This design was run with a modified .lib file in place of the original IHP SG13G2 PDK's. Gate delays, capacitances and power were changed (see the excerpt below), so these are not the results of the original IHP SG13G2. The PDK's .lef, .gds and wire RC files are unchanged.

### src/rtl/glitcbus_clock_ctrl.sv
// GLITC bus clock MMCM bring-up and supervision sequencer, clocked on the
// free-running 16 MHz GCLK (never on the MMCM output).
//
// Ports:
//   GCLK              free-running controller clock
//   nRST              asynchronous active-low reset
//   mmcm_locked_i     MMCM LOCKED, asynchronous, 2-FF synchronized here
//   restart_i         single-cycle request to re-sequence from any state
//   mmcm_rst_o        MMCM RST, registered
//   gb_rst_o          GLITC bus logic reset, active high, registered
//   ready_o           clock locked and stable
//   fault_o           lock never achieved within MAX_RETRIES attempts
//   state_o           current state code
//   retry_count_o     failed lock attempts since last RUN/restart
//   lock_loss_count_o lock losses from RUN/STABLE, saturating
module glitcbus_clock_ctrl #(
  parameter int RST_CYCLES    = 16,
  parameter int LOCK_TIMEOUT  = 16000,
  parameter int STABLE_CYCLES = 256,
  parameter int MAX_RETRIES   = 7
) (
  input  logic       GCLK,
  input  logic       nRST,
  input  logic       mmcm_locked_i,
  input  logic       restart_i,
  output logic       mmcm_rst_o,
  output logic       gb_rst_o,
  output logic       ready_o,
  output logic       fault_o,
  output logic [2:0] state_o,
  output logic [3:0] retry_count_o,
  output logic [7:0] lock_loss_count_o
);

  localparam int TMAX0 =
    (RST_CYCLES > LOCK_TIMEOUT) ? RST_CYCLES : LOCK_TIMEOUT;
  localparam int TMAX =
    (TMAX0 > STABLE_CYCLES) ? TMAX0 : STABLE_CYCLES;
  localparam int TW = (TMAX < 2) ? 1 : $clog2(TMAX);

  localparam logic [TW-1:0] RST_LAST  = TW'(RST_CYCLES - 1);
  localparam logic [TW-1:0] LOCK_LAST = TW'(LOCK_TIMEOUT - 1);
  localparam logic [TW-1:0] STAB_LAST = TW'(STABLE_CYCLES - 1);

  localparam logic [3:0] RETRY_LIMIT =
    (MAX_RETRIES > 15) ? 4'd15 : 4'(MAX_RETRIES);

  typedef enum logic [2:0] {
    ST_RESET     = 3'd0,
    ST_WAIT_LOCK = 3'd1,
    ST_STABLE    = 3'd2,
    ST_RUN       = 3'd3,
    ST_FAULT     = 3'd4
  } state_t;

  state_t        state_q;
  state_t        state_n;
  logic [TW-1:0] timer_q;
  logic [TW-1:0] timer_n;
  logic [TW-1:0] timer_inc;
  logic [3:0]    retry_q;
  logic [3:0]    retry_n;
  logic [3:0]    retry_inc;
  logic [7:0]    loss_q;
  logic [7:0]    loss_n;
  logic [7:0]    loss_inc;
  logic          sync1_q;
  logic          sync2_q;
  logic          locked_s;

  // LOCKED comes from the MMCM with no relation to GCLK.
  always_ff @(posedge GCLK or negedge nRST) begin
    if (!nRST) begin
      sync1_q <= 1'b0;
      sync2_q <= 1'b0;
    end else begin
      sync1_q <= mmcm_locked_i;
      sync2_q <= sync1_q;
    end
  end

  assign locked_s = sync2_q;

  // All counters saturate so they can never wrap.
  always_comb begin
    timer_inc = timer_q;
    if (!(&timer_q)) begin
      timer_inc = timer_q + TW'(1);
    end
  end

  always_comb begin
    retry_inc = retry_q;
    if (!(&retry_q)) begin
      retry_inc = retry_q + 4'd1;
    end
  end

  always_comb begin
    loss_inc = loss_q;
    if (!(&loss_q)) begin
      loss_inc = loss_q + 8'd1;
    end
  end

  always_comb begin
    state_n = state_q;
    timer_n = timer_q;
    retry_n = retry_q;
    loss_n  = loss_q;
    if (restart_i) begin
      // Restart outranks any lock event seen this cycle.
      state_n = ST_RESET;
      timer_n = '0;
      retry_n = '0;
    end else begin
      case (state_q)
        ST_RESET: begin
          if (timer_q == RST_LAST) begin
            state_n = ST_WAIT_LOCK;
            timer_n = '0;
          end else begin
            timer_n = timer_inc;
          end
        end
        ST_WAIT_LOCK: begin
          if (locked_s) begin
            state_n = ST_STABLE;
            timer_n = '0;
          end else if (timer_q == LOCK_LAST) begin
            retry_n = retry_inc;
            timer_n = '0;
            if (retry_inc == RETRY_LIMIT) begin
              state_n = ST_FAULT;
            end else begin
              state_n = ST_RESET;
            end
          end else begin
            timer_n = timer_inc;
          end
        end
        ST_STABLE: begin
          if (!locked_s) begin
            loss_n  = loss_inc;
            state_n = ST_RESET;
            timer_n = '0;
          end else if (timer_q == STAB_LAST) begin
            state_n = ST_RUN;
            timer_n = '0;
            retry_n = '0;
          end else begin
            timer_n = timer_inc;
          end
        end
        ST_RUN: begin
          timer_n = '0;
          if (!locked_s) begin
            loss_n  = loss_inc;
            state_n = ST_RESET;
          end
        end
        ST_FAULT: begin
          timer_n = '0;
        end
        default: begin
          state_n = ST_RESET;
          timer_n = '0;
        end
      endcase
    end
  end

  always_ff @(posedge GCLK or negedge nRST) begin
    if (!nRST) begin
      state_q <= ST_RESET;
      timer_q <= '0;
      retry_q <= '0;
      loss_q  <= '0;
    end else begin
      state_q <= state_n;
      timer_q <= timer_n;
      retry_q <= retry_n;
      loss_q  <= loss_n;
    end
  end

  // Decoded from the next state so outputs move with state_o.
  always_ff @(posedge GCLK or negedge nRST) begin
    if (!nRST) begin
      mmcm_rst_o <= 1'b1;
      gb_rst_o   <= 1'b1;
      ready_o    <= 1'b0;
      fault_o    <= 1'b0;
    end else begin
      mmcm_rst_o <= (state_n == ST_RESET) || (state_n == ST_FAULT);
      gb_rst_o   <= (state_n != ST_RUN);
      ready_o    <= (state_n == ST_RUN);
      fault_o    <= (state_n == ST_FAULT);
    end
  end

  assign state_o           = state_q;
  assign retry_count_o     = retry_q;
  assign lock_loss_count_o = loss_q;

endmodule

### config.mk
export PLATFORM = ihp-sg13g2
export DESIGN_NAME = glitcbus_clock_ctrl
export DESIGN_NICKNAME = d
export VERILOG_FILES = /design/src/rtl/glitcbus_clock_ctrl.sv
export SDC_FILE = /design/constraint.sdc
export NUM_CORES = 1
export LEC_CHECK = 0
export BUFFER_PORTS_ARGS = -buffer_cell sg13g2_buf_2
export CORE_MARGIN = 20
export CORE_UTILIZATION = 49
export CTS_BUF_LIST = sg13g2_buf_8
export DETAILED_ROUTE_END_ITERATION = 8
export LIB_FILES = /design/modified/sg13g2_stdcell_typ_1p20V_25C.lib
export PLACE_DENSITY = 0.71
export SLEW_MARGIN = 20
export SYNTH_ARGS = -nofsm -noshare
export SYNTH_HDL_FRONTEND = slang
export SYNTH_SLANG_ARGS = --single-unit
export TNS_END_PERCENT = 30
### constraint.sdc
create_clock -name GCLK -period 1.26 [get_ports GCLK]
set_input_delay 0.126 -clock GCLK [delete_from_list [all_inputs] [get_ports GCLK]]
set_output_delay 0.126 -clock GCLK [all_outputs]
set_load 0.01 [all_outputs]
### ihp-sg13g2_excerpts/config.mk
# From ihp-sg13g2/config.mk (excerpt)
# The design's config.mk overrides what is set with ?=.
export DONT_USE_CELLS += \
sg13g2_lgcp_1 \
sg13g2_sighold \
sg13g2_slgcp_1 \
sg13g2_dfrbp_2
export IO_PLACER_V ?= Metal2
export IO_PLACER_H ?= Metal3
export CORE_MARGIN ?= 17.5
export PLACE_DENSITY ?= 0.65
export MIN_ROUTING_LAYER    ?= Metal2
export MAX_ROUTING_LAYER    ?= Metal5
### ihp-sg13g2_excerpts/tech.lef
# From ihp-sg13g2/lef/sg13g2_tech.lef (excerpt)
LAYER Metal2
  TYPE ROUTING ;
  DIRECTION VERTICAL ;
  PITCH 0.48 ;
  WIDTH 0.20 ;
END Metal2
LAYER Metal3
  TYPE ROUTING ;
  DIRECTION HORIZONTAL ;
  PITCH 0.42 ;
  WIDTH 0.20 ;
END Metal3
LAYER Metal4
  TYPE ROUTING ;
  DIRECTION VERTICAL ;
  PITCH 0.48 ;
  WIDTH 0.20 ;
END Metal4
LAYER Metal5
  TYPE ROUTING ;
  DIRECTION HORIZONTAL ;
  PITCH 0.42 ;
  WIDTH 0.20 ;
END Metal5
# From ihp-sg13g2/lef/sg13g2_stdcell.lef (excerpt)
SITE CoreSite
  CLASS CORE ;
  SIZE 0.48 BY 3.78 ;
END CoreSite
### ihp-sg13g2_excerpts/setRC.tcl
# From ihp-sg13g2/setRC.tcl (excerpt)
# Resistance in kohm and capacitance in pF, per um of wire. Final timing uses extracted values instead.
set_layer_rc -layer Metal2 -resistance 2.53519E-03 -capacitance 1.69121E-04
set_layer_rc -layer Metal3 -resistance 1.54329E-03 -capacitance 1.82832E-04
set_layer_rc -layer Metal4 -resistance 6.31424E-04 -capacitance 1.66454E-04
set_layer_rc -layer Metal5 -resistance 6.84051E-04 -capacitance 8.57431E-05
set_wire_rc -signal -resistance 2.07259E-03 -capacitance 1.73072E-04
set_wire_rc -clock -resistance 2.48603E-03 -capacitance 1.44812E-04
### ihp-sg13g2_excerpts/modified/cells.lib
/* modified .lib (not the original values) */
/* An excerpt, not the whole library; the values are the modified ones that the flow read. It holds,
   for a selection of cell families, the type with the most instances after synthesis (run 1). It
   also covers part of the worst setup path after layout (run 1). Delay tables are given for some
   arcs of that path, cut to the rows and columns near its slews and loads. Of an arc's conditions,
   only those that set its delay on the path are kept. Further tables are examples, with their first
   few index points only. Everything else is left out. */
/* /design/modified/sg13g2_stdcell_typ_1p20V_25C.lib (modified) */
library (sg13g2_stdcell_typ_1p20V_25C) {
  delay_model : table_lookup;
  capacitive_load_unit (1,pf);
  leakage_power_unit : "1pW";
  time_unit : "1ns";
  voltage_unit : "1V";
  input_threshold_pct_fall : 50;
  input_threshold_pct_rise : 50;
  nom_voltage : 1.2;
  output_threshold_pct_fall : 50;
  output_threshold_pct_rise : 50;
  slew_lower_threshold_pct_fall : 20;
  slew_lower_threshold_pct_rise : 20;
  slew_upper_threshold_pct_fall : 80;
  slew_upper_threshold_pct_rise : 80;
  power_lut_template (POWER_7x7ds1) {
    variable_1 : input_transition_time;
    variable_2 : total_output_net_capacitance;
  }
  lu_table_template (TIMING_DELAY_7x7ds1) {
    variable_1 : input_net_transition;
    variable_2 : total_output_net_capacitance;
  }
  power_lut_template (passive_POWER_7x1ds1) {
    variable_1 : input_transition_time;
  }
  cell (sg13g2_a21oi_1) {
    area : 9.072;
    cell_leakage_power : 114.477;
    pin (Y) {
      direction : "output";
      function : "!((A1*A2)+B1)";
      internal_power () {
        related_pin : "B1";
        rise_power (POWER_7x7ds1) {
          index_1 ("0.0186, 0.0966, 0.174");
          index_2 ("0.001, 0.0234, 0.039");
          values ( \
            "0.00251345, 0.00301494, 0.00296867", \
            "0.00244683, 0.00273601, 0.00278984", \
            "0.00261942, 0.00265021, 0.0027169" \
          );
        }
      }
    }
    pin (A1) {
      direction : "input";
      capacitance : 0.00343587;
    }
    pin (A2) {
      direction : "input";
      capacitance : 0.00347642;
    }
    pin (B1) {
      direction : "input";
      capacitance : 0.00328125;
    }
  }
  cell (sg13g2_a22oi_1) {
    area : 10.8486;
    pin (Y) {
      direction : "output";
      function : "!((A1*A2)+(B1*B2))";
      timing () {
        related_pin : "B1";
        timing_sense : negative_unate;
        timing_type : combinational;
        when : "(A1 * !A2)";
        cell_rise (TIMING_DELAY_7x7ds1) {
          index_1 ("0.0186, 0.0966");
          index_2 ("0.001, 0.0234");
          values ( \
            "0.0541616, 0.179821", \
            "0.0832139, 0.213966" \
          );
        }
      }
    }
    pin (A1) {
      direction : "input";
      capacitance : 0.00353812;
    }
    pin (A2) {
      direction : "input";
      capacitance : 0.00352909;
    }
    pin (B1) {
      direction : "input";
      capacitance : 0.00346317;
    }
    pin (B2) {
      direction : "input";
      capacitance : 0.00343754;
    }
  }
  cell (sg13g2_and2_1) {
    area : 9.072;
    cell_leakage_power : 239.441;
    pin (X) {
      direction : "output";
      function : "(A*B)";
    }
    pin (A) {
      direction : "input";
      capacitance : 0.00300022;
    }
    pin (B) {
      direction : "input";
      capacitance : 0.00299262;
    }
  }
  cell (sg13g2_and4_1) {
    area : 14.5152;
    pin (X) {
      direction : "output";
      function : "(A*B*C*D)";
      timing () {
        related_pin : "B";
        timing_sense : positive_unate;
        timing_type : combinational;
        cell_rise (TIMING_DELAY_7x7ds1) {
          index_1 ("0.0186, 0.0966, 0.174");
          index_2 ("0.001, 0.0234, 0.039, 0.0648");
          values ( \
            "0.0969631, 0.160206, 0.19438, 0.249589", \
            "0.119355, 0.182814, 0.217347, 0.272521", \
            "0.137226, 0.201795, 0.236469, 0.291762" \
          );
        }
      }
    }
    pin (A) {
      direction : "input";
      capacitance : 0.00279633;
    }
    pin (B) {
      direction : "input";
      capacitance : 0.00294503;
    }
    pin (C) {
      direction : "input";
      capacitance : 0.0029396;
    }
    pin (D) {
      direction : "input";
      capacitance : 0.002949;
    }
  }
  cell (sg13g2_buf_1) {
    area : 7.2576;
    cell_leakage_power : 101.492;
    pin (X) {
      direction : "output";
      function : "A";
      timing () {
        related_pin : "A";
        timing_sense : positive_unate;
        timing_type : combinational;
        cell_rise (TIMING_DELAY_7x7ds1) {
          index_1 ("0.0186, 0.0966");
          index_2 ("0.001, 0.0234");
          values ( \
            "0.0447308, 0.103784", \
            "0.0746769, 0.134305" \
          );
        }
      }
    }
    pin (A) {
      direction : "input";
      capacitance : 0.00190125;
    }
  }
  cell (sg13g2_dfrbpq_1) {
    area : 48.9888;
    cell_leakage_power : 883.193;
    pin (Q) {
      direction : "output";
      function : "IQ";
      timing () {
        related_pin : "CLK";
        timing_sense : non_unate;
        timing_type : rising_edge;
        cell_rise (TIMING_DELAY_7x7ds1) {
          index_1 ("0.0186, 0.0966, 0.174");
          index_2 ("0.0234, 0.039, 0.0648");
          values ( \
            "0.241496, 0.28871, 0.367049", \
            "0.283075, 0.330416, 0.408364", \
            "0.310923, 0.358251, 0.436187" \
          );
        }
      }
    }
    pin (CLK) {
      direction : "input";
      capacitance : 0.00321283;
      internal_power () {
        rise_power (passive_POWER_7x1ds1) {
          index_1 ("0.0186, 0.0966");
          values ( \
            "0.0152446, 0.0147115" \
          );
        }
      }
    }
    pin (D) {
      direction : "input";
      capacitance : 0.00164676;
    }
    pin (RESET_B) {
      direction : "input";
      capacitance : 0.00590053;
    }
    ff (IQ,IQN) {
      clear : "RESET_B'";
      clocked_on : "CLK";
      next_state : "D";
    }
  }
  cell (sg13g2_inv_1) {
    area : 5.4432;
    cell_leakage_power : 63.0032;
    pin (Y) {
      direction : "output";
      function : "!(A)";
      timing () {
        related_pin : "A";
        timing_sense : negative_unate;
        timing_type : combinational;
        cell_rise (TIMING_DELAY_7x7ds1) {
          index_1 ("0.0186, 0.0966");
          index_2 ("0.001, 0.0234, 0.039");
          values ( \
            "0.0158348, 0.0653706, 0.0986655", \
            "0.0306717, 0.0980818, 0.132703" \
          );
        }
      }
    }
    pin (A) {
      direction : "input";
      capacitance : 0.00324022;
    }
  }
  cell (sg13g2_mux2_1) {
    area : 18.144;
    cell_leakage_power : 295.607;
    pin (X) {
      direction : "output";
      function : "(!S*A0)+(S*A1)";
      timing () {
        related_pin : "A0";
        timing_sense : positive_unate;
        timing_type : combinational;
        cell_rise (TIMING_DELAY_7x7ds1) {
          index_1 ("0.0186, 0.0966");
          index_2 ("0.001, 0.0234");
          values ( \
            "0.0730967, 0.138437", \
            "0.105955, 0.171603" \
          );
        }
      }
    }
    pin (A0) {
      direction : "input";
      capacitance : 0.00233566;
    }
    pin (A1) {
      direction : "input";
      capacitance : 0.00242307;
    }
    pin (S) {
      direction : "input";
      capacitance : 0.00424226;
    }
  }
  cell (sg13g2_nand2_1) {
    area : 7.2576;
    cell_leakage_power : 105.619;
    pin (Y) {
      direction : "output";
      function : "!(A*B)";
      internal_power () {
        related_pin : "B";
        rise_power (POWER_7x7ds1) {
          index_1 ("0.0186, 0.0966, 0.174");
          index_2 ("0.001, 0.0234");
          values ( \
            "0.00168797, 0.00181564", \
            "0.00155596, 0.00169785", \
            "0.00165664, 0.00164448" \
          );
        }
      }
    }
    pin (A) {
      direction : "input";
      capacitance : 0.00268391;
    }
    pin (B) {
      direction : "input";
      capacitance : 0.00276965;
    }
  }
  cell (sg13g2_nand3_1) {
    area : 9.072;
    pin (Y) {
      direction : "output";
      function : "!(A*B*C)";
      timing () {
        related_pin : "B";
        timing_sense : negative_unate;
        timing_type : combinational;
        cell_fall (TIMING_DELAY_7x7ds1) {
          index_1 ("0.0966, 0.174, 0.3294");
          index_2 ("0.001, 0.0234, 0.039");
          values ( \
            "0.0658197, 0.185144, 0.262724", \
            "0.0800426, 0.211327, 0.290262", \
            "0.0992199, 0.256077, 0.341141" \
          );
        }
      }
    }
    pin (A) {
      direction : "input";
      capacitance : 0.00267819;
    }
    pin (B) {
      direction : "input";
      capacitance : 0.00279883;
    }
    pin (C) {
      direction : "input";
      capacitance : 0.00277063;
    }
  }
  cell (sg13g2_nor2_1) {
    area : 7.2576;
    cell_leakage_power : 121.898;
    pin (Y) {
      direction : "output";
      function : "!(A+B)";
    }
    pin (A) {
      direction : "input";
      capacitance : 0.00264539;
    }
    pin (B) {
      direction : "input";
      capacitance : 0.00253958;
    }
  }
  cell (sg13g2_nor3_1) {
    area : 9.072;
    pin (Y) {
      direction : "output";
      function : "!(A+B+C)";
      timing () {
        related_pin : "B";
        timing_sense : negative_unate;
        timing_type : combinational;
        cell_rise (TIMING_DELAY_7x7ds1) {
          index_1 ("0.0966, 0.174, 0.3294");
          index_2 ("0.001, 0.0234, 0.039");
          values ( \
            "0.0627139, 0.194281, 0.283417", \
            "0.0730749, 0.211336, 0.300525", \
            "0.0867367, 0.243897, 0.335277" \
          );
        }
      }
    }
    pin (A) {
      direction : "input";
      capacitance : 0.00261955;
    }
    pin (B) {
      direction : "input";
      capacitance : 0.00262937;
    }
    pin (C) {
      direction : "input";
      capacitance : 0.00252192;
    }
  }
  cell (sg13g2_o21ai_1) {
    area : 9.072;
    cell_leakage_power : 138.038;
    pin (Y) {
      direction : "output";
      function : "!((A1+A2)*B1)";
      timing () {
        related_pin : "A1";
        timing_sense : negative_unate;
        timing_type : combinational;
        cell_fall (TIMING_DELAY_7x7ds1) {
          index_1 ("0.0186, 0.0966");
          index_2 ("0.001, 0.0234");
          values ( \
            "0.0468061, 0.142798", \
            "0.0739443, 0.178321" \
          );
        }
      }
    }
    pin (A1) {
      direction : "input";
      capacitance : 0.00374242;
    }
    pin (A2) {
      direction : "input";
      capacitance : 0.00370807;
    }
    pin (B1) {
      direction : "input";
      capacitance : 0.00356269;
    }
  }
  cell (sg13g2_or2_1) {
    area : 9.072;
    cell_leakage_power : 153.959;
    pin (X) {
      direction : "output";
      function : "(A+B)";
      timing () {
        related_pin : "A";
        timing_sense : positive_unate;
        timing_type : combinational;
        cell_rise (TIMING_DELAY_7x7ds1) {
          index_1 ("0.0186, 0.0966, 0.174");
          index_2 ("0.001, 0.0234");
          values ( \
            "0.0467844, 0.101543", \
            "0.0776302, 0.132823", \
            "0.0975225, 0.153437" \
          );
        }
      }
    }
    pin (A) {
      direction : "input";
      capacitance : 0.00212313;
    }
    pin (B) {
      direction : "input";
      capacitance : 0.00197552;
    }
  }
  cell (sg13g2_xnor2_1) {
    area : 14.5152;
    cell_leakage_power : 181.133;
    pin (Y) {
      direction : "output";
      function : "!(A^B)";
      timing () {
        related_pin : "A";
        timing_sense : non_unate;
        timing_type : combinational;
        cell_rise (TIMING_DELAY_7x7ds1) {
          index_1 ("0.0186, 0.0966, 0.174");
          index_2 ("0.001, 0.0234");
          values ( \
            "0.0473246, 0.162181", \
            "0.0712859, 0.190167", \
            "0.0861711, 0.214339" \
          );
        }
      }
    }
    pin (A) {
      direction : "input";
      capacitance : 0.00427256;
    }
    pin (B) {
      direction : "input";
      capacitance : 0.00386712;
    }
  }
}
(results with the modified .lib)
# Yosys cells after proc, flatten, opt, wreduce, memory -nomap -nowiden
# Cells that the tools add are included.
# totals
wordCells	65
out_inout_bits	19
reg_bits	35
# classes
bitwise	3
reduce_logical	10
mux	24
n_eq_ne	15
n_addsub	3
# ops
operator	count
14-bit two-way mux	7
14-bit case mux with 3 select lines	1
3-bit two-way mux	8
4-bit two-way mux	6
3-bit case mux with 5 select lines	1
14-bit by 1-bit adder with 14-bit output (second input constant)	1
14-bit == test (second input constant)	1
14-bit by 4-bit == test with 1-bit output (second input constant)	1
14-bit by 8-bit == test with 1-bit output (second input constant)	1
14-bit AND reduction	1
3-bit inequality test (second input constant)	4
3-bit by 2-bit == test with 1-bit output (second input constant)	3
8-bit by 1-bit adder with 8-bit output (second input constant)	1
4-bit case mux with 2 select lines	1
4-bit AND reduction	2
8-bit AND reduction	1
3-bit == test (second input constant)	2
3-bit zero test	2
5-bit AND reduction	1
4-bit by 1-bit adder with 4-bit output (second input constant)	1
4-bit by 3-bit == test with 1-bit output (second input constant)	1
3-bit by 1-bit == test with 1-bit output (second input constant)	1
3-bit by 2-bit inequality test with 1-bit output (second input constant)	1
1-bit NOT	3
other kinds (3)	3

# Logic depth before layout (Yosys ltp)
# Gate-level depths: netlist (run 1).
# logic_depth
word_depth	10
mapped_depth	7

# Worst setup path after synthesis (run 1)
# Ideal clock, no wire load.
# synth_path
kind	register to register
start	register timer_q[0]
end	register retry_q[0] (netlist: retry_count_o[0])
n_path_buf	1
t_arrival_ns	0.949
setup_time_ns	0.133
path_stages_with_launch	7
slack_ns	0.179
required_time_ns	1.127
cell_sequence	dfrbpq_1 > and4_1 > buf_8 > nand3_1 > o21ai_1 > or2_2 > mux2_1
# synth_between
elab_chain_len	3
word_cells_on_any_way	5
classes_between	eq/ne: 4; reduce/logical: 1
# synth_rtl
element	line	text
start: declaration	58	logic [TW-1:0] timer_q;
start signal: assignment	181	timer_q <= timer_n;
14-bit by 8-bit == test with 1-bit output or 14-bit == test (tied branches)	147, 130	
3-bit inequality test (no line)	-	
5-bit AND reduction (no line) *	-	
end signal: assignment	182	retry_q <= retry_n;
end: declaration	61	logic [3:0] retry_q;
# Mark *: on every way between the ends. The rest lies on a longest branch, timed or not.
# A chain may end at the register's enable or synchronous reset.

# Worst setup path in the final report (run 1)
# layout_path
start	register timer_q[0]
end	register retry_q[2] (netlist: retry_count_o[2])
# Same word-level chain as after synthesis.

# Cells and area after synthesis (run 1), for the excerpt's cell types
# synth_cell_usage
lib_cell	count	total_area_um2
dfrbpq_1	34	1665.6
nand2_1	16	116.1
a21oi_1	15	136.1
nand3_1	13	117.9
inv_1	13	70.8
nor2_1	11	79.8
xnor2_1	7	101.6
o21ai_1	7	63.5
and2_1	6	54.4
nor3_1	6	54.4
mux2_1	4	72.6
buf_1	4	29.0
and4_1	3	43.5
a22oi_1	3	32.5
or2_1	3	27.2
other types (14)	34	417.3
total	179	3082.6

# Worst setup path after layout (run 1), arc by arc
# Extracted parasitics: loads include the wires, and delays are computed at the effective capacitance, not at the whole load.
# layout_path_start
kind	register to register
launch_clk_at_ns	0.1440
# layout_path_arcs
lib_cell	arc	edge_in_out	input_wire_delay_ns	input_slew_ns	output_load_pF	arc_delay_ns	t_out_ns
dfrbpq_1	CLK to Q	rise to rise	0.0000	0.0257	0.0237	0.2461	0.3901
and4_1	B to X	rise to rise	0.0002	0.1114	0.0295	0.1997	0.5900
nand3_1	B to Y	rise to fall	0.0003	0.1038	0.0127	0.1298	0.7201
nor3_1	B to Y	fall to rise	0.0000	0.1086	0.0088	0.1104	0.8305
buf_1	A to X	rise to rise	0.0002	0.0963	0.0191	0.1228	0.9534
o21ai_1	A1 to Y	rise to fall	0.0001	0.0776	0.0045	0.0835	1.0370
a22oi_1	B1 to Y	fall to rise	0.0000	0.0514	0.0057	0.0932	1.1303
# layout_capture
t_arrival_ns	1.1304
required_time_ns	1.2572
slack_ns	0.1268

(results with the modified .lib)
==> results.sh, run 1 <==
export IMPL_outcome="completed"
export IMPL_via_per_inst=6.26
export IMPL_wirelength_mm=5.19
export IMPL_reg2reg_slack_ns=0.13
export IMPL_drc=0
export IMPL_slowest_stage="dfrbpq_1"
export IMPL_timing_rr_start="timer_q[0]"
export IMPL_drt_first_iter_violations=94
export IMPL_io_buffers=22
export IMPL_clkTransAtPathRegs_ns=0.03
export IMPL_worst_slew_pin_slew_ns=0.278
export IMPL_final_min_clock_period_ns=1.13
export IMPL_cpPeakStageDelay_ns=0.25
export IMPL_max_freq_mhz=882
export IMPL_cts_buffer_depth=2
export IMPL_ys_seq_elements=34
export IMPL_fill_cells=335
export IMPL_diodes=0
export IMPL_drv_slew=0
export IMPL_worst_path_max_fanout=7
export IMPL_cp_startpoint="timer_q[0]"
export IMPL_setup_violations_final=0
export IMPL_ant_nets=0
export IMPL_cts_root_buf="buf_8"
export IMPL_ys_seq_area_share_pct=54.0
export IMPL_htree_levels=3
export IMPL_drv_fanout=0
export IMPL_antenna_found_initial=0
export IMPL_dp_hpwl_mm=3.90
export IMPL_cts_tree="built"
export IMPL_io_pins=23
export IMPL_maxCapViolations=0
export IMPL_numCtsBuffers=9
export IMPL_syn_to_final_growth_pct=15.5
export IMPL_cp_required_ns=1.26
export IMPL_avgSynthCellArea_um2=17.2
export IMPL_grt_pass1_vias=1441
export IMPL_metal4_length_um=215
export IMPL_metal3_length_mm=2.19
export IMPL_grt_overflow=0
export IMPL_cts_hold_buf=0
export IMPL_cp_endpoint="retry_count_o[2]"
export IMPL_syn_nets=183
export IMPL_die_width_um=119
export IMPL_period_share_pct=89.9
export IMPL_max_slew_margin_pct=88.9
export IMPL_ys_warnings_count=1
export IMPL_taps=0
export IMPL_hold_viol_final=0
export IMPL_rsz0062_at_grt="false"
export IMPL_cts_sinks=34
export IMPL_final_common_cell="dfrbpq_1"
export IMPL_ir_drop_v=0.00818
export IMPL_num_rows=20
export IMPL_cts_resized=0
export IMPL_reg2reg_depth=6
export IMPL_ys_types=29
export IMPL_grt_pass1_wl_mm=8.62
export IMPL_grtUsageTotal_pct=5.60
export IMPL_num_vias=1397
export IMPL_synthCells=179
export IMPL_cp_start_kind="register"
export IMPL_die_y_um=119
export IMPL_clk_latency_ns=0.14
export IMPL_fin_tns_setup_ns=0
export IMPL_arrival_ns=1.13
export IMPL_mostFrequentLayoutCells="dfrbpq_1, buf_2, inv_1"
export IMPL_p_leak_nw=164
export IMPL_end_kind="register"
export IMPL_fin_skew_ns=0.00321
export IMPL_synth_flop_cell="dfrbpq_1"
export IMPL_powerDensity_nw_per_um2=924
export IMPL_dieArea_um2=14200
export IMPL_routedWlPerCell_um=23.3
export IMPL_first_pass_iters=4
export IMPL_gp_congestion=0.484
export IMPL_post_cts_setup_buffer_count=0
export IMPL_mappedNetlistArea_um2=3080
export IMPL_cp_cell_sequence="and4_1 -> nand3_1 -> nor3_1 -> buf_1 -> o21ai_1 -> a22oi_1"
export IMPL_critPathKind="reg -> reg"
export IMPL_grt_max_degree=9
export IMPL_layout_drive_gt1_share_pct=14.8
export IMPL_core_region_area_um2=5950
export IMPL_pre_cts_slack_ns=0.145
export IMPL_start_util_pct=51.8
export IMPL_hp_class="in -> reg"
export IMPL_wl_metal2_mm=2.75
export IMPL_finalNetCount=223
export IMPL_rr_endpoint="retry_count_o[2]"
export IMPL_setup_ws_ns=0.127
## power by group
part / switching, mW / internal [mW]
combinational: 0.0513 / 0.0437
clock: 0.308 / 0.804
sequential: 0.0186 / 2.06
## stage by stage
step           cell area [um^2]  hold slack, ns  cells  total power [mW]  utilization (%)
6_report                   3560          0.0677    223              3.29             59.8
5_1_grt                    3560          0.0504    223              3.37             59.8
4_1_cts                    3560          0.0576    223              3.31             59.8
3_5_place_dp               3310           0.205    208              2.19             55.7
3_3_place_gp               3310           0.206    208              2.19             55.7
2_1_floorplan              3080           0.161    179              2.14                -
## sequential cells by signal, summed over array words and instances (netlist names)
register,cells
gb_rst_o,1
lock_loss_count_o,8
locked_s,1
mmcm_rst_o,1
ready_o,1
retry_count_o,4
state_o,3
sync1_q,1
timer_q,14
## routing by layer
| layer | GRT usage [%] | share of wire (%) |
|---|---|---|
| Metal2 | 15.1 | 53 |
| Metal3 | 8.15 | 42 |
| Metal4 | 0.0681 | 4.1 |
| Metal5 | 0 | 0.50 |
## worst min-delay path by stage
stage                  start  endpoint  slack, ns  cells after the start
3_3_place_gp         sync1_q  locked_s       0.21                      0
5_1_grt        mmcm_locked_i   sync1_q       0.05                      1
3_5_place_dp         sync1_q  locked_s       0.20                      0
6_report       mmcm_locked_i   sync1_q       0.07                      1
4_1_cts        mmcm_locked_i   sync1_q       0.06                      1
2_1_floorplan  mmcm_locked_i   sync1_q       0.16                      0
## synth_stat cells (4+ instances only)
master / instances / share of area, %
a21o_1: 5 / 2.1
a21oi_1: 15 / 4.4
and2_1: 6 / 1.8
buf_1: 4 / 0.94
dfrbpq_1: 34 / 54
inv_1: 13 / 2.3
mux2_1: 4 / 2.4
nand2_1: 16 / 3.8
nand2b_1: 4 / 1.2
nand3_1: 13 / 3.8
nor2_1: 11 / 2.6
nor3_1: 6 / 1.8
nor4_1: 6 / 2.1
o21ai_1: 7 / 2.1
xnor2_1: 7 / 3.3
xor2_1: 4 / 1.9
## cell families after synthesis
group,Yosys count,share of synthesized area (%)
xor+xnor,11,5.18
buf+inv,19,4.30
compound gates,32,10.5
simple gates,79,23.6
flops,34,54.0
mux,4,2.35
## critical path, delay by kind of cell (launching register included)
| kind | cells | cell delay [ns] |
|---|---|---|
| AND/OR/NAND/NOR | 3 | 0.44 |
| flip-flops | 1 | 0.25 |
| AO/OA/AOI/OAI | 2 | 0.17 |
| buffers and inverters | 1 | 0.12 |
## layout make-up
type                       instances  area (um^2)  share of cell area [%]
clock buffer                       9          212                    5.96
clock inverter                     6         32.7                   0.917
inverter                          13         70.8                    1.99
multi-input combinational        126         1280                    36.1
sequential                        34         1670                    46.8
timing repair buffer              35          294                    8.26
(Power assumes the default switching activity.)
==> inputs of run 2 (changes only) <==
--- a/config.mk
+++ b/config.mk
@@ -6,11 +6,11 @@
 export NUM_CORES = 1
 export LEC_CHECK = 0
 export BUFFER_PORTS_ARGS = -buffer_cell sg13g2_buf_2
-export CORE_MARGIN = 20
 export CORE_UTILIZATION = 49
 export CTS_BUF_LIST = sg13g2_buf_8
 export DETAILED_ROUTE_END_ITERATION = 8
 export LIB_FILES = /design/modified/sg13g2_stdcell_typ_1p20V_25C.lib
+export MAX_ROUTING_LAYER = Metal4
 export PLACE_DENSITY = 0.71
 export SLEW_MARGIN = 20
 export SYNTH_ARGS = -nofsm -noshare
(results with the modified .lib)
==> run 2 against run 1 <==
  * Setup slack got worse by 0.032 ns
  * Critical path depth decreased by 1
  * Global-route usage grew 3.0 points
  * Clock-buffer cell count unchanged
  * First-iteration DRC count grew 54%
  * Sequential power hardly changed
  * Cell area down 0.20%
  * Via count is 1.4% higher
  * Non-clock buffer count down 2
  * Critical endpoint is now timer_q[9]
  * Largest power group unchanged
==> results.sh, run 2 (synthesis gave the netlist of run 1 again) <==
export IMPL_drv_fanout=0
export IMPL_p_leak_nw=168
export IMPL_power_mw=3.29
export IMPL_dieArea_um2=13100
export IMPL_cp_start_kind="register"
export IMPL_grt_pass1_wl_mm=8.62
export IMPL_period_share_pct=92.5
export IMPL_fin_skew_ns=0.00273
export IMPL_setup_ws_ns=0.0945
export IMPL_drc=0
export IMPL_drt_first_iter_violations=145
export IMPL_layout_drive_gt1_share_pct=15.4
export IMPL_regMostFlops="timer_q"
export IMPL_worst_slew_pin_slew_ns=0.266
export IMPL_die_y_um=114
export IMPL_worst_path_max_fanout=7
export IMPL_largest_reg_flops=14
export IMPL_grt_overflow=0
export IMPL_outcome="completed"
export IMPL_pre_cts_slack_ns=0.0889
export IMPL_start_util_pct=51.8
export IMPL_cp_required_ns=1.27
export IMPL_post_cts_setup_buffer_count=0
export IMPL_max_slew_margin_pct=89.4
export IMPL_final_min_clock_period_ns=1.17
export IMPL_fin_cells=221
export IMPL_place_area_um2=3300
export IMPL_arrival_ns=1.17
export IMPL_antenna_found_initial=0
export IMPL_wirelength_mm=5.26
export IMPL_final_common_cell="dfrbpq_1"
export IMPL_io_buffers=22
export IMPL_cts_sinks=34
export IMPL_mostFrequentLayoutCells="dfrbpq_1, buf_2, inv_1"
export IMPL_maxCapViolations=0
export IMPL_gp_congestion=0.558
export IMPL_cts_buffer_depth=2
export IMPL_diodes=0
export IMPL_cts_hold_buf=0
export IMPL_metal4_length_um=241
export IMPL_clk_latency_ns=0.15
export IMPL_setup_violations_final=0
export IMPL_max_freq_mhz=858
export IMPL_end_kind="register"
export IMPL_finalNetCount=221
export IMPL_top_layer_used="Metal4"
export IMPL_reg2reg_slack_ns=0.09
export IMPL_first_pass_iters=4
export IMPL_cts_root_buf="buf_8"
export IMPL_numCtsBuffers=9
export IMPL_wl_metal2_mm=2.77
export IMPL_grt_max_degree=9
export IMPL_holdWs_ns=0.0649
export IMPL_drv_slew=0
export IMPL_num_rows=20
export IMPL_hold_viol_final=0
export IMPL_grt_pass1_vias=1439
export IMPL_ir_drop_v=0.00643
export IMPL_fin_tns_setup_ns=0
export IMPL_fill_cells=305
export IMPL_metal3_length_mm=2.25
export IMPL_taps=0
export IMPL_rsz0062_at_grt="false"
export IMPL_core_region_area_um2=5950
export IMPL_powerDensity_nw_per_um2=927
export IMPL_via_per_inst=6.41
export IMPL_routedWlPerCell_um=23.8
export IMPL_cts_tree="built"
export IMPL_min_to="sync1_q"
export IMPL_critPathKind="reg -> reg"
export IMPL_io_pins=23
export IMPL_hp_class="in -> reg"
export IMPL_dp_cells=206
export IMPL_reg2reg_depth=5
export IMPL_cts_resized=0
export IMPL_fin_area_um2=3550
export IMPL_htree_levels=3
export IMPL_grtUsageTotal_pct=8.57
export IMPL_ant_nets=0
export IMPL_num_vias=1417
export IMPL_whs_path_depth=1
export IMPL_dp_hpwl_mm=3.93
export IMPL_min_from="mmcm_locked_i"
export IMPL_syn_to_final_growth_pct=15.2
export IMPL_timing_rr_start="timer_q[0]"
export IMPL_die_width_um=114
export IMPL_clkTransAtPathRegs_ns=0.02
export IMPL_rr_endpoint="timer_q[9]"
export IMPL_utilization_pct=59.7
[run 2: cell type report]
class / count / area [um^2] / area share, %
clock inverters: 6 / 32.7 / 0.919
inverters: 13 / 70.8 / 1.99
clock buffers: 9 / 212 / 5.98
repair buffers: 33 / 279 / 7.87
multi-input cells: 126 / 1290 / 36.4
flip-flops and latches: 34 / 1670 / 46.9
[run 2: worst max-delay path by stage]
| stage | startpoint | to | slack [ns] | depth (start not counted) |
|---|---|---|---|---|
| after global placement | timer_q[0] | retry_count_o[3] | 0.19 | 6 |
| after global routing | timer_q[0] | retry_count_o[2] | 0.002 | 6 |
| final | timer_q[0] | timer_q[9] | 0.09 | 5 |
| after CTS | timer_q[0] | retry_count_o[3] | 0.08 | 6 |
| after floorplan | timer_q[0] | retry_count_o[0] | 0.18 | 6 |
| after detailed placement | timer_q[0] | retry_count_o[3] | 0.09 | 6 |
[run 2: metal layers]
metal	global-route usage, %	vias to the layer above
Metal5	-	-
Metal2	16.1	643
Metal3	9.16	46
Metal1	-	728
Metal4	0.259	0
[run 2: where the power goes]
| part | switching (mW) | internal (mW) |
|---|---|---|
| clock | 0.312 | 0.804 |
| sequential | 0.0194 | 2.06 |
| combinational | 0.0507 | 0.0430 |
[run 2: worst max-delay path, cell delays in order (launching register included)]
cell and delay [ns]:
dfrbpq_1 0.24, and4_1 0.19, nand3_1 0.15, o21ai_1 0.18, a21o_1 0.21, a21oi_1 0.06
